===== src/rtl/dmem_arb_if.sv =====
// dmem_arb_if: CPU port, host port and dmem port bundle for the data-memory arbiter.
// The slave modport is the arbiter's view; master is the requester/memory side.
interface dmem_arb_if;
   logic        C_REQ;
   logic [31:2] C_ADDR;
   logic [31:0] C_WDATA;
   logic [3:0]  C_WSTB;
   logic        C_GNT;
   logic        C_STALL;
   logic [31:0] C_RDATA;
   logic        C_RVALID;

   logic        H_REQ;
   logic [31:2] H_ADDR;
   logic [31:0] H_WDATA;
   logic [3:0]  H_WSTB;
   logic        H_GNT;
   logic [31:0] H_RDATA;
   logic        H_RVALID;

   logic        M_CE;
   logic [31:2] M_ADDR;
   logic [31:0] M_DATAO;
   logic [3:0]  M_WSTB;
   logic [31:0] M_DATAI;

   modport slave (
      input  C_REQ, C_ADDR, C_WDATA, C_WSTB,
      input  H_REQ, H_ADDR, H_WDATA, H_WSTB,
      input  M_DATAI,
      output C_GNT, C_STALL, C_RDATA, C_RVALID,
      output H_GNT, H_RDATA, H_RVALID,
      output M_CE, M_ADDR, M_DATAO, M_WSTB
   );

   modport master (
      output C_REQ, C_ADDR, C_WDATA, C_WSTB,
      output H_REQ, H_ADDR, H_WDATA, H_WSTB,
      output M_DATAI,
      input  C_GNT, C_STALL, C_RDATA, C_RVALID,
      input  H_GNT, H_RDATA, H_RVALID,
      input  M_CE, M_ADDR, M_DATAO, M_WSTB
   );
endinterface


===== src/rtl/dmem_arb.sv =====
// dmem_arb: single-cycle arbiter giving the CPU and host ports shared access to a
// 1-cycle-latency data memory; round-robin or CPU priority with bounded host wait.
module dmem_arb #(
   parameter int unsigned PRIO_MODE = 0,
   parameter int unsigned MAX_WAIT  = 8
) (
   input  logic      CLK,
   input  logic      RSTN,
   dmem_arb_if.slave bus
);
   typedef enum logic {LG_CPU = 1'b0, LG_HOST = 1'b1} lg_t;

   localparam logic [7:0] W_MAX = 8'(MAX_WAIT);

   lg_t        r_lg;
   logic [7:0] r_wcnt;
   logic       r_c_rvalid;
   logic       r_h_rvalid;

   logic       w_both;
   logic       w_c_gnt;
   logic       w_h_gnt;

   // Grants are forced low while in reset so nothing reaches dmem.
   always_comb begin
      w_both  = bus.C_REQ & bus.H_REQ;
      w_c_gnt = 1'b0;
      w_h_gnt = 1'b0;
      if (RSTN) begin
         if (w_both) begin
            if (PRIO_MODE == 0) w_h_gnt = (r_lg == LG_CPU);
            else                w_h_gnt = (r_wcnt == W_MAX);
            w_c_gnt = ~w_h_gnt;
         end else begin
            w_c_gnt = bus.C_REQ;
            w_h_gnt = bus.H_REQ;
         end
      end
   end

   always_comb begin
      bus.M_ADDR  = '0;
      bus.M_DATAO = '0;
      bus.M_WSTB  = '0;
      if (w_c_gnt) begin
         bus.M_ADDR  = bus.C_ADDR;
         bus.M_DATAO = bus.C_WDATA;
         bus.M_WSTB  = bus.C_WSTB;
      end else if (w_h_gnt) begin
         bus.M_ADDR  = bus.H_ADDR;
         bus.M_DATAO = bus.H_WDATA;
         bus.M_WSTB  = bus.H_WSTB;
      end
   end

   assign bus.M_CE     = w_c_gnt | w_h_gnt;
   assign bus.C_GNT    = w_c_gnt;
   assign bus.H_GNT    = w_h_gnt;
   assign bus.C_STALL  = bus.C_REQ & ~w_c_gnt;
   assign bus.C_RVALID = r_c_rvalid;
   assign bus.H_RVALID = r_h_rvalid;
   assign bus.C_RDATA  = r_c_rvalid ? bus.M_DATAI : '0;
   assign bus.H_RDATA  = r_h_rvalid ? bus.M_DATAI : '0;

   always_ff @(posedge CLK or negedge RSTN) begin
      if (!RSTN) begin
         r_lg       <= LG_HOST;
         r_wcnt     <= '0;
         r_c_rvalid <= 1'b0;
         r_h_rvalid <= 1'b0;
      end else begin
         if (w_c_gnt)      r_lg <= LG_CPU;
         else if (w_h_gnt) r_lg <= LG_HOST;

         if (bus.H_REQ && !w_h_gnt) begin
            if (r_wcnt < W_MAX) r_wcnt <= r_wcnt + 8'd1;
         end else begin
            r_wcnt <= '0;
         end

         r_c_rvalid <= w_c_gnt && (bus.C_WSTB == 4'b0000);
         r_h_rvalid <= w_h_gnt && (bus.H_WSTB == 4'b0000);
      end
   end
endmodule


===== src/flat_wrapper.sv =====
// flat-port wrapper written by rule: the top's interface ports become plain ports
module dmem_arb_flat 
#(
   parameter int unsigned PRIO_MODE = 0,
   parameter int unsigned MAX_WAIT  = 8
)
  (CLK, RSTN, bus_C_REQ, bus_C_ADDR, bus_C_WDATA, bus_C_WSTB, bus_H_REQ, bus_H_ADDR, bus_H_WDATA, bus_H_WSTB, bus_M_DATAI, bus_C_GNT, bus_C_STALL, bus_C_RDATA, bus_C_RVALID, bus_H_GNT, bus_H_RDATA, bus_H_RVALID, bus_M_CE, bus_M_ADDR, bus_M_DATAO, bus_M_WSTB);
  dmem_arb_if bus_i ();
  input  logic CLK;
  input  logic RSTN;
  input wire logic [$bits(bus_i.C_REQ)-1:0] bus_C_REQ;
  input wire logic [$bits(bus_i.C_ADDR)-1:0] bus_C_ADDR;
  input wire logic [$bits(bus_i.C_WDATA)-1:0] bus_C_WDATA;
  input wire logic [$bits(bus_i.C_WSTB)-1:0] bus_C_WSTB;
  input wire logic [$bits(bus_i.H_REQ)-1:0] bus_H_REQ;
  input wire logic [$bits(bus_i.H_ADDR)-1:0] bus_H_ADDR;
  input wire logic [$bits(bus_i.H_WDATA)-1:0] bus_H_WDATA;
  input wire logic [$bits(bus_i.H_WSTB)-1:0] bus_H_WSTB;
  input wire logic [$bits(bus_i.M_DATAI)-1:0] bus_M_DATAI;
  output wire logic [$bits(bus_i.C_GNT)-1:0] bus_C_GNT;
  output wire logic [$bits(bus_i.C_STALL)-1:0] bus_C_STALL;
  output wire logic [$bits(bus_i.C_RDATA)-1:0] bus_C_RDATA;
  output wire logic [$bits(bus_i.C_RVALID)-1:0] bus_C_RVALID;
  output wire logic [$bits(bus_i.H_GNT)-1:0] bus_H_GNT;
  output wire logic [$bits(bus_i.H_RDATA)-1:0] bus_H_RDATA;
  output wire logic [$bits(bus_i.H_RVALID)-1:0] bus_H_RVALID;
  output wire logic [$bits(bus_i.M_CE)-1:0] bus_M_CE;
  output wire logic [$bits(bus_i.M_ADDR)-1:0] bus_M_ADDR;
  output wire logic [$bits(bus_i.M_DATAO)-1:0] bus_M_DATAO;
  output wire logic [$bits(bus_i.M_WSTB)-1:0] bus_M_WSTB;
  assign bus_i.C_REQ = bus_C_REQ;
  assign bus_i.C_ADDR = bus_C_ADDR;
  assign bus_i.C_WDATA = bus_C_WDATA;
  assign bus_i.C_WSTB = bus_C_WSTB;
  assign bus_i.H_REQ = bus_H_REQ;
  assign bus_i.H_ADDR = bus_H_ADDR;
  assign bus_i.H_WDATA = bus_H_WDATA;
  assign bus_i.H_WSTB = bus_H_WSTB;
  assign bus_i.M_DATAI = bus_M_DATAI;
  assign bus_C_GNT = bus_i.C_GNT;
  assign bus_C_STALL = bus_i.C_STALL;
  assign bus_C_RDATA = bus_i.C_RDATA;
  assign bus_C_RVALID = bus_i.C_RVALID;
  assign bus_H_GNT = bus_i.H_GNT;
  assign bus_H_RDATA = bus_i.H_RDATA;
  assign bus_H_RVALID = bus_i.H_RVALID;
  assign bus_M_CE = bus_i.M_CE;
  assign bus_M_ADDR = bus_i.M_ADDR;
  assign bus_M_DATAO = bus_i.M_DATAO;
  assign bus_M_WSTB = bus_i.M_WSTB;
  dmem_arb #(.PRIO_MODE(PRIO_MODE), .MAX_WAIT(MAX_WAIT)) u_core (.CLK(CLK), .RSTN(RSTN), .bus(bus_i));
endmodule

===== config.mk =====
export PLATFORM = ihp-sg13g2
export DESIGN_NAME = dmem_arb_flat
export DESIGN_NICKNAME = d
export VERILOG_FILES = /design/src/rtl/dmem_arb_if.sv /design/src/rtl/dmem_arb.sv /design/src/flat_wrapper.sv
export SDC_FILE = /design/constraint.sdc
export NUM_CORES = 1
export LEC_CHECK = 0
export ABC_AREA = 0
export BUFFER_PORTS_ARGS = -buffer_cell sg13g2_buf_2
export CORE_ASPECT_RATIO = 0.6
export CORE_MARGIN = 20
export CORE_UTILIZATION = 31
export CTS_CLUSTER_DIAMETER = 50
export CTS_CLUSTER_SIZE = 5
export DETAILED_ROUTE_END_ITERATION = 10
export GPL_ROUTABILITY_DRIVEN = 0
export HOLD_SLACK_MARGIN = 0.03
export PLACE_DENSITY = 0.87
export RECOVER_POWER = 50
export SETUP_SLACK_MARGIN = 0.4
export SLEW_MARGIN = 10
export SYNTH_ARGS = -nofsm -noshare
export SYNTH_HDL_FRONTEND = slang
export SYNTH_SLANG_ARGS = --single-unit
export TNS_END_PERCENT = 100

===== constraint.sdc =====
create_clock -name CLK -period 1.4 [get_ports CLK]
set_clock_uncertainty 0.1 [all_clocks]
set_input_delay 0.42 -clock CLK [delete_from_list [all_inputs] [get_ports CLK]]
set_output_delay 0.42 -clock CLK [all_outputs]
set_load 0.01 [all_outputs]

Word level (Yosys, flattened, before mapping)
Index checks and enable logic that the tools add are counted. Widths: inputs -> output; s select.

Output and inout bits: 136. Word-level logic and storage cells: 27. Register bits: 3.

Bitwise logic cells: 5. Muxes and demuxes: 14. Reduce and logical (&&, ||, !) cells: 5.

Operator list (number): $mux 32 (4); $mux 30 (2); $logic_not 4->1 (2); $mux 4 (2); $mux 1 (6); $and 1x1->1 (2); $logic_and 1x1->1 (2); $not 1->1 (2); $reduce_bool 2->1 (1); $or 1x1->1 (1).

Logic depth before layout (Yosys ltp)
Depth in word-level cells: 5. Mapped depth: 6. Gate-level depth less buffers: 3.

Least setup slack after synthesis
OpenSTA, ideal clock, no wires.

Kind: in2out. Start point: in bus_C_REQ. End point: out bus_M_DATAO[26]. Data arrival time: 0.919 ns. Setup slack: -0.039 ns. Stages: 6. Cell sequence: nand2b_1 > nand3_1 > buf_2 > buf_8 > buf_4 > o21ai_1.

Word-level cells in the longest chain between the ends: 5. Elaborated cells on any way between the ends: 7.

RTL lines: start: declaration (RTL line flat_wrapper.sv:11) `input wire logic [$bits(bus_i.C_REQ)-1:0] bus_C_REQ;`; $and 1x1->1 (RTL line dmem_arb.sv:26) `w_both = bus.C_REQ & bus.H_REQ;`; $mux 1 (RTL line dmem_arb.sv:30) `if (w_both) begin`; $mux 1 (RTL line dmem_arb.sv:29) `if (RSTN) begin`; $mux 32 (RTL line dmem_arb.sv:49) `end else if (w_h_gnt) begin`; $mux 32 * (RTL line dmem_arb.sv:45) `if (w_c_gnt) begin`; end: declaration (RTL line flat_wrapper.sv:29) `output wire logic [$bits(bus_i.M_DATAO)-1:0] bus_M_DATAO;`.

Every way passes the cells marked *; elsewhere a longest branch is shown, timed or not.

Final worst setup path
Start point: in bus_C_REQ. End point: out bus_M_ADDR[12].

Word-level cells in the longest chain between the ends: 5. Elaborated cells on any way between the ends: 7.

RTL lines: $and 1x1->1 (RTL line dmem_arb.sv:26); $mux 1 (RTL line dmem_arb.sv:30); $mux 1 (RTL line dmem_arb.sv:29); $mux 30 (RTL line dmem_arb.sv:49); $mux 30 * (RTL line dmem_arb.sv:45); end: declaration (RTL line flat_wrapper.sv:28) `output wire logic [$bits(bus_i.M_ADDR)-1:0] bus_M_ADDR;`.

Marked as above.

==> impl_metrics.json <==
{
  "status": "finished with violations",
  "violations": "negative setup slack",
  "yosys.area.top_type": "and2_1",
  "fin_nets": 838,
  "cp.arrival_ps": 1190,
  "grt_pass1_vias": 3442,
  "die-area_um2": 18200,
  "synth_seq_cells": 3,
  "drc": 0,
  "timing_hold_violations_final": 0,
  "initialDrtViolationCount": 426,
  "n_tap_cell": 0,
  "worst_slew_pin_slew_ps": 213,
  "synth_seq_area_share_pct": 5.38,
  "synthCells": 310,
  "wl_per_cell_um": 35.7,
  "vias": 3925,
  "hpwl_um": 15900,
  "final_core_util_pct": 89.9,
  "first_pass_iters": 5,
  "antenna_found_initial": 0,
  "grt_usage_pct": 15.0,
  "pwr-share-comb_pct": 76.3,
  "clkLatencyLatePin_ps": 170,
  "cts_sinks": 3,
  "ys_types": 14,
  "cpMaxStageDelayCell": "o21ai_1",
  "htree_levels": 1,
  "syn_to_final_growth_pct": 171,
  "ys.flop_type": "dfrbpq_1",
  "grt_pass1_wl_um": 29500,
  "diodes": 0,
  "vias_per_cell": 5.87,
  "start_util_pct": 33.2,
  "clockPowerShare_pct": 11.9,
  "rows": 18,
  "rsz0062_at_grt": "yes",
  "period_share_pct": 122,
  "crit_top_cell": "buf_16",
  "drv_fanout": 0,
  "synth.most_common_cell": "inv_1",
  "leakagePower_nw": 176,
  "grt_max_degree": 9,
  "die_h_um": 113,
  "wl_um": 23900,
  "path_cells": "buf_16 -> nand2b_1 -> nand3_1 -> buf_4 -> buf_16 -> buf_16 -> o21ai_1 -> buf_2",
  "syn_area_per_cell_um2": 8.81,
  "internal-power_w": 0.000669,
  "ys_top_cells_by_count": "inv_1, and2_1, nand3_1, o21ai_1, buf_2",
  "cts_made_buffers": 3,
  "cts.path.max_buffers": 2,
  "worstPathRequired_ps": 880,
  "cp_top_family": "buffers and inverters",
  "drv_slew": 0,
  "root_buffer": "buf_4",
  "cts_tree": "built",
  "grt_overflow": 0,
  "crit_buf_inv": 5,
  "layout_setup_ws_ps": -311,
  "path_clk_slew_ps": 30,
  "timing.final.crit_period_ps": 1710,
  "peakVddDrop_v": 0.00368,
  "endpoint_kind": "output pin",
  "pin_count": 304,
  "synth_top_area_share_pct": 22.3,
  "chipWidth_um": 161,
  "swShare_pct": 36.4,
  "drive_gt1_share_pct": 56.2,
  "pwr-share-seq_pct": 11.9,
  "synth.area.top_cells": "and2_1, nand3_1, o21ai_1",
  "core_region_area_um2": 8230,
  "worstPathMaxFanout": 5,
  "synth_area_um2": 2730,
  "final_antenna_net_count": 0,
  "drv_cap": 0,
  "netSwitchingPower_w": 0.000384,
  "finalSetupTns_ps": -16660,
  "relSlewSlack_pct": 91.5,
  "synth_nets": 478,
  "power_w": 0.00105,
  "cp_slowest_stage_delay_ps": 140,
  "clock.fmax_ghz": 0.584,
  "io_buffers": 303,
  "yosys_warnings": 1,
  "start_kind": "primary input",
  "crit_type": "in2out",
  "min_path_type": "reg2reg",
  "pwr_density_cell_nw_per_um2": 142,
  "setup_viol_count_final": 71
}
[worst reg2reg max path: cells and delay by family, from the launching register on]
kind                   cells  stage delay [ps]
DFF                        1              220
and+or+nand+nor            3              340
buffers and inverters      3              270
[cell families (layout without fill, tap and decap cells)]
family	after synthesis	after routing	share of synthesized area, %
buf+inv	99	458	25.3
simple gates	140	140	46.6
flops	3	3	5.38
compound gates	68	68	22.7
[per-stage QoR]
| stage | hold WS [ps] | instances | setup WS, ps | area, um2 |
|---|---|---|---|---|
| floorplan | 199 | 310 | -18.7 | 2920 |
| global placement | 214 | 645 | -234 | 5800 |
| detailed placement | 222 | 645 | -261 | 5800 |
| CTS | 239 | 662 | -201 | 7070 |
| global route | 276 | 669 | -327 | 7400 |
| finish | 273 | 669 | -311 | 7400 |
[placed cells by master (no fill, tap or decap), drive strengths merged]
cell type	Yosys	layout
inv	68	69
dfrbpq	3	3
nand2b	1	1
o21ai	67	67
nand2	1	1
nand3	67	67
buf	31	389
nor2b	2	2
and2	67	67
nor4	2	2
a21o	1	1
[power by group through the flow]
stage / logic [W] / registers, W / clock network [W]
floorplan: 0.000222 / 0.000123 / 0
global placement: 0.000539 / 0.000124 / 0
detailed placement: 0.000553 / 0.000124 / 0
CTS: 0.000706 / 0.000124 / 0.000111
global route: 0.000841 / 0.000125 / 0.000131
finish: 0.000803 / 0.000125 / 0.000125
[final cells by class]
type	instances	area [um2]
timing repair buffer	386	4930
fill	220	829
multi-input combinational	208	1900
clock inverter	1	5.44
clock buffer	3	43.5
sequential	3	151
inverter	68	372
[flip-flops by register name, indices dropped and copies added, names as in the netlist]
| signal | cells |
|---|---|
| u_core.bus.C_RVALID | 1 |
| u_core.bus.H_RVALID | 1 |
| u_core.r_lg | 1 |
[layer usage]
metal	up-vias	routed length, um	global-route usage [%]
Metal2	1856	10700	38.1
Metal3	363	10400	22.5
Metal5	-	18	0.135
Metal1	1702	-	-
Metal4	4	2830	1.58
[final timing paths]
kind	from	to	slack, ps	cells past startpoint
max	bus_C_REQ	bus_M_ADDR[12]	-310	8
min	u_core.r_lg	u_core.r_lg	270	1
max reg2reg	u_core.r_lg	u_core.bus.C_RVALID	360	6
min reg2reg	u_core.r_lg	u_core.r_lg	270	1
max in group asynchronous	RSTN	u_core.bus.H_RVALID	680	2
min in group asynchronous	RSTN	u_core.bus.C_RVALID	490	2
[what timing repair did]
item / in CTS / in global routing
hold buffers: 0 / 0
setup buffers: 13 / 7
hold endpoints to repair: 0 / 0
endpoints found under the setup margin: 139 / 139
gates resized for setup: 103 / 26
pin swaps: 84 / 16
gates cloned: 0 / 0
No activity file was read; power rests on OpenSTA's default activity.
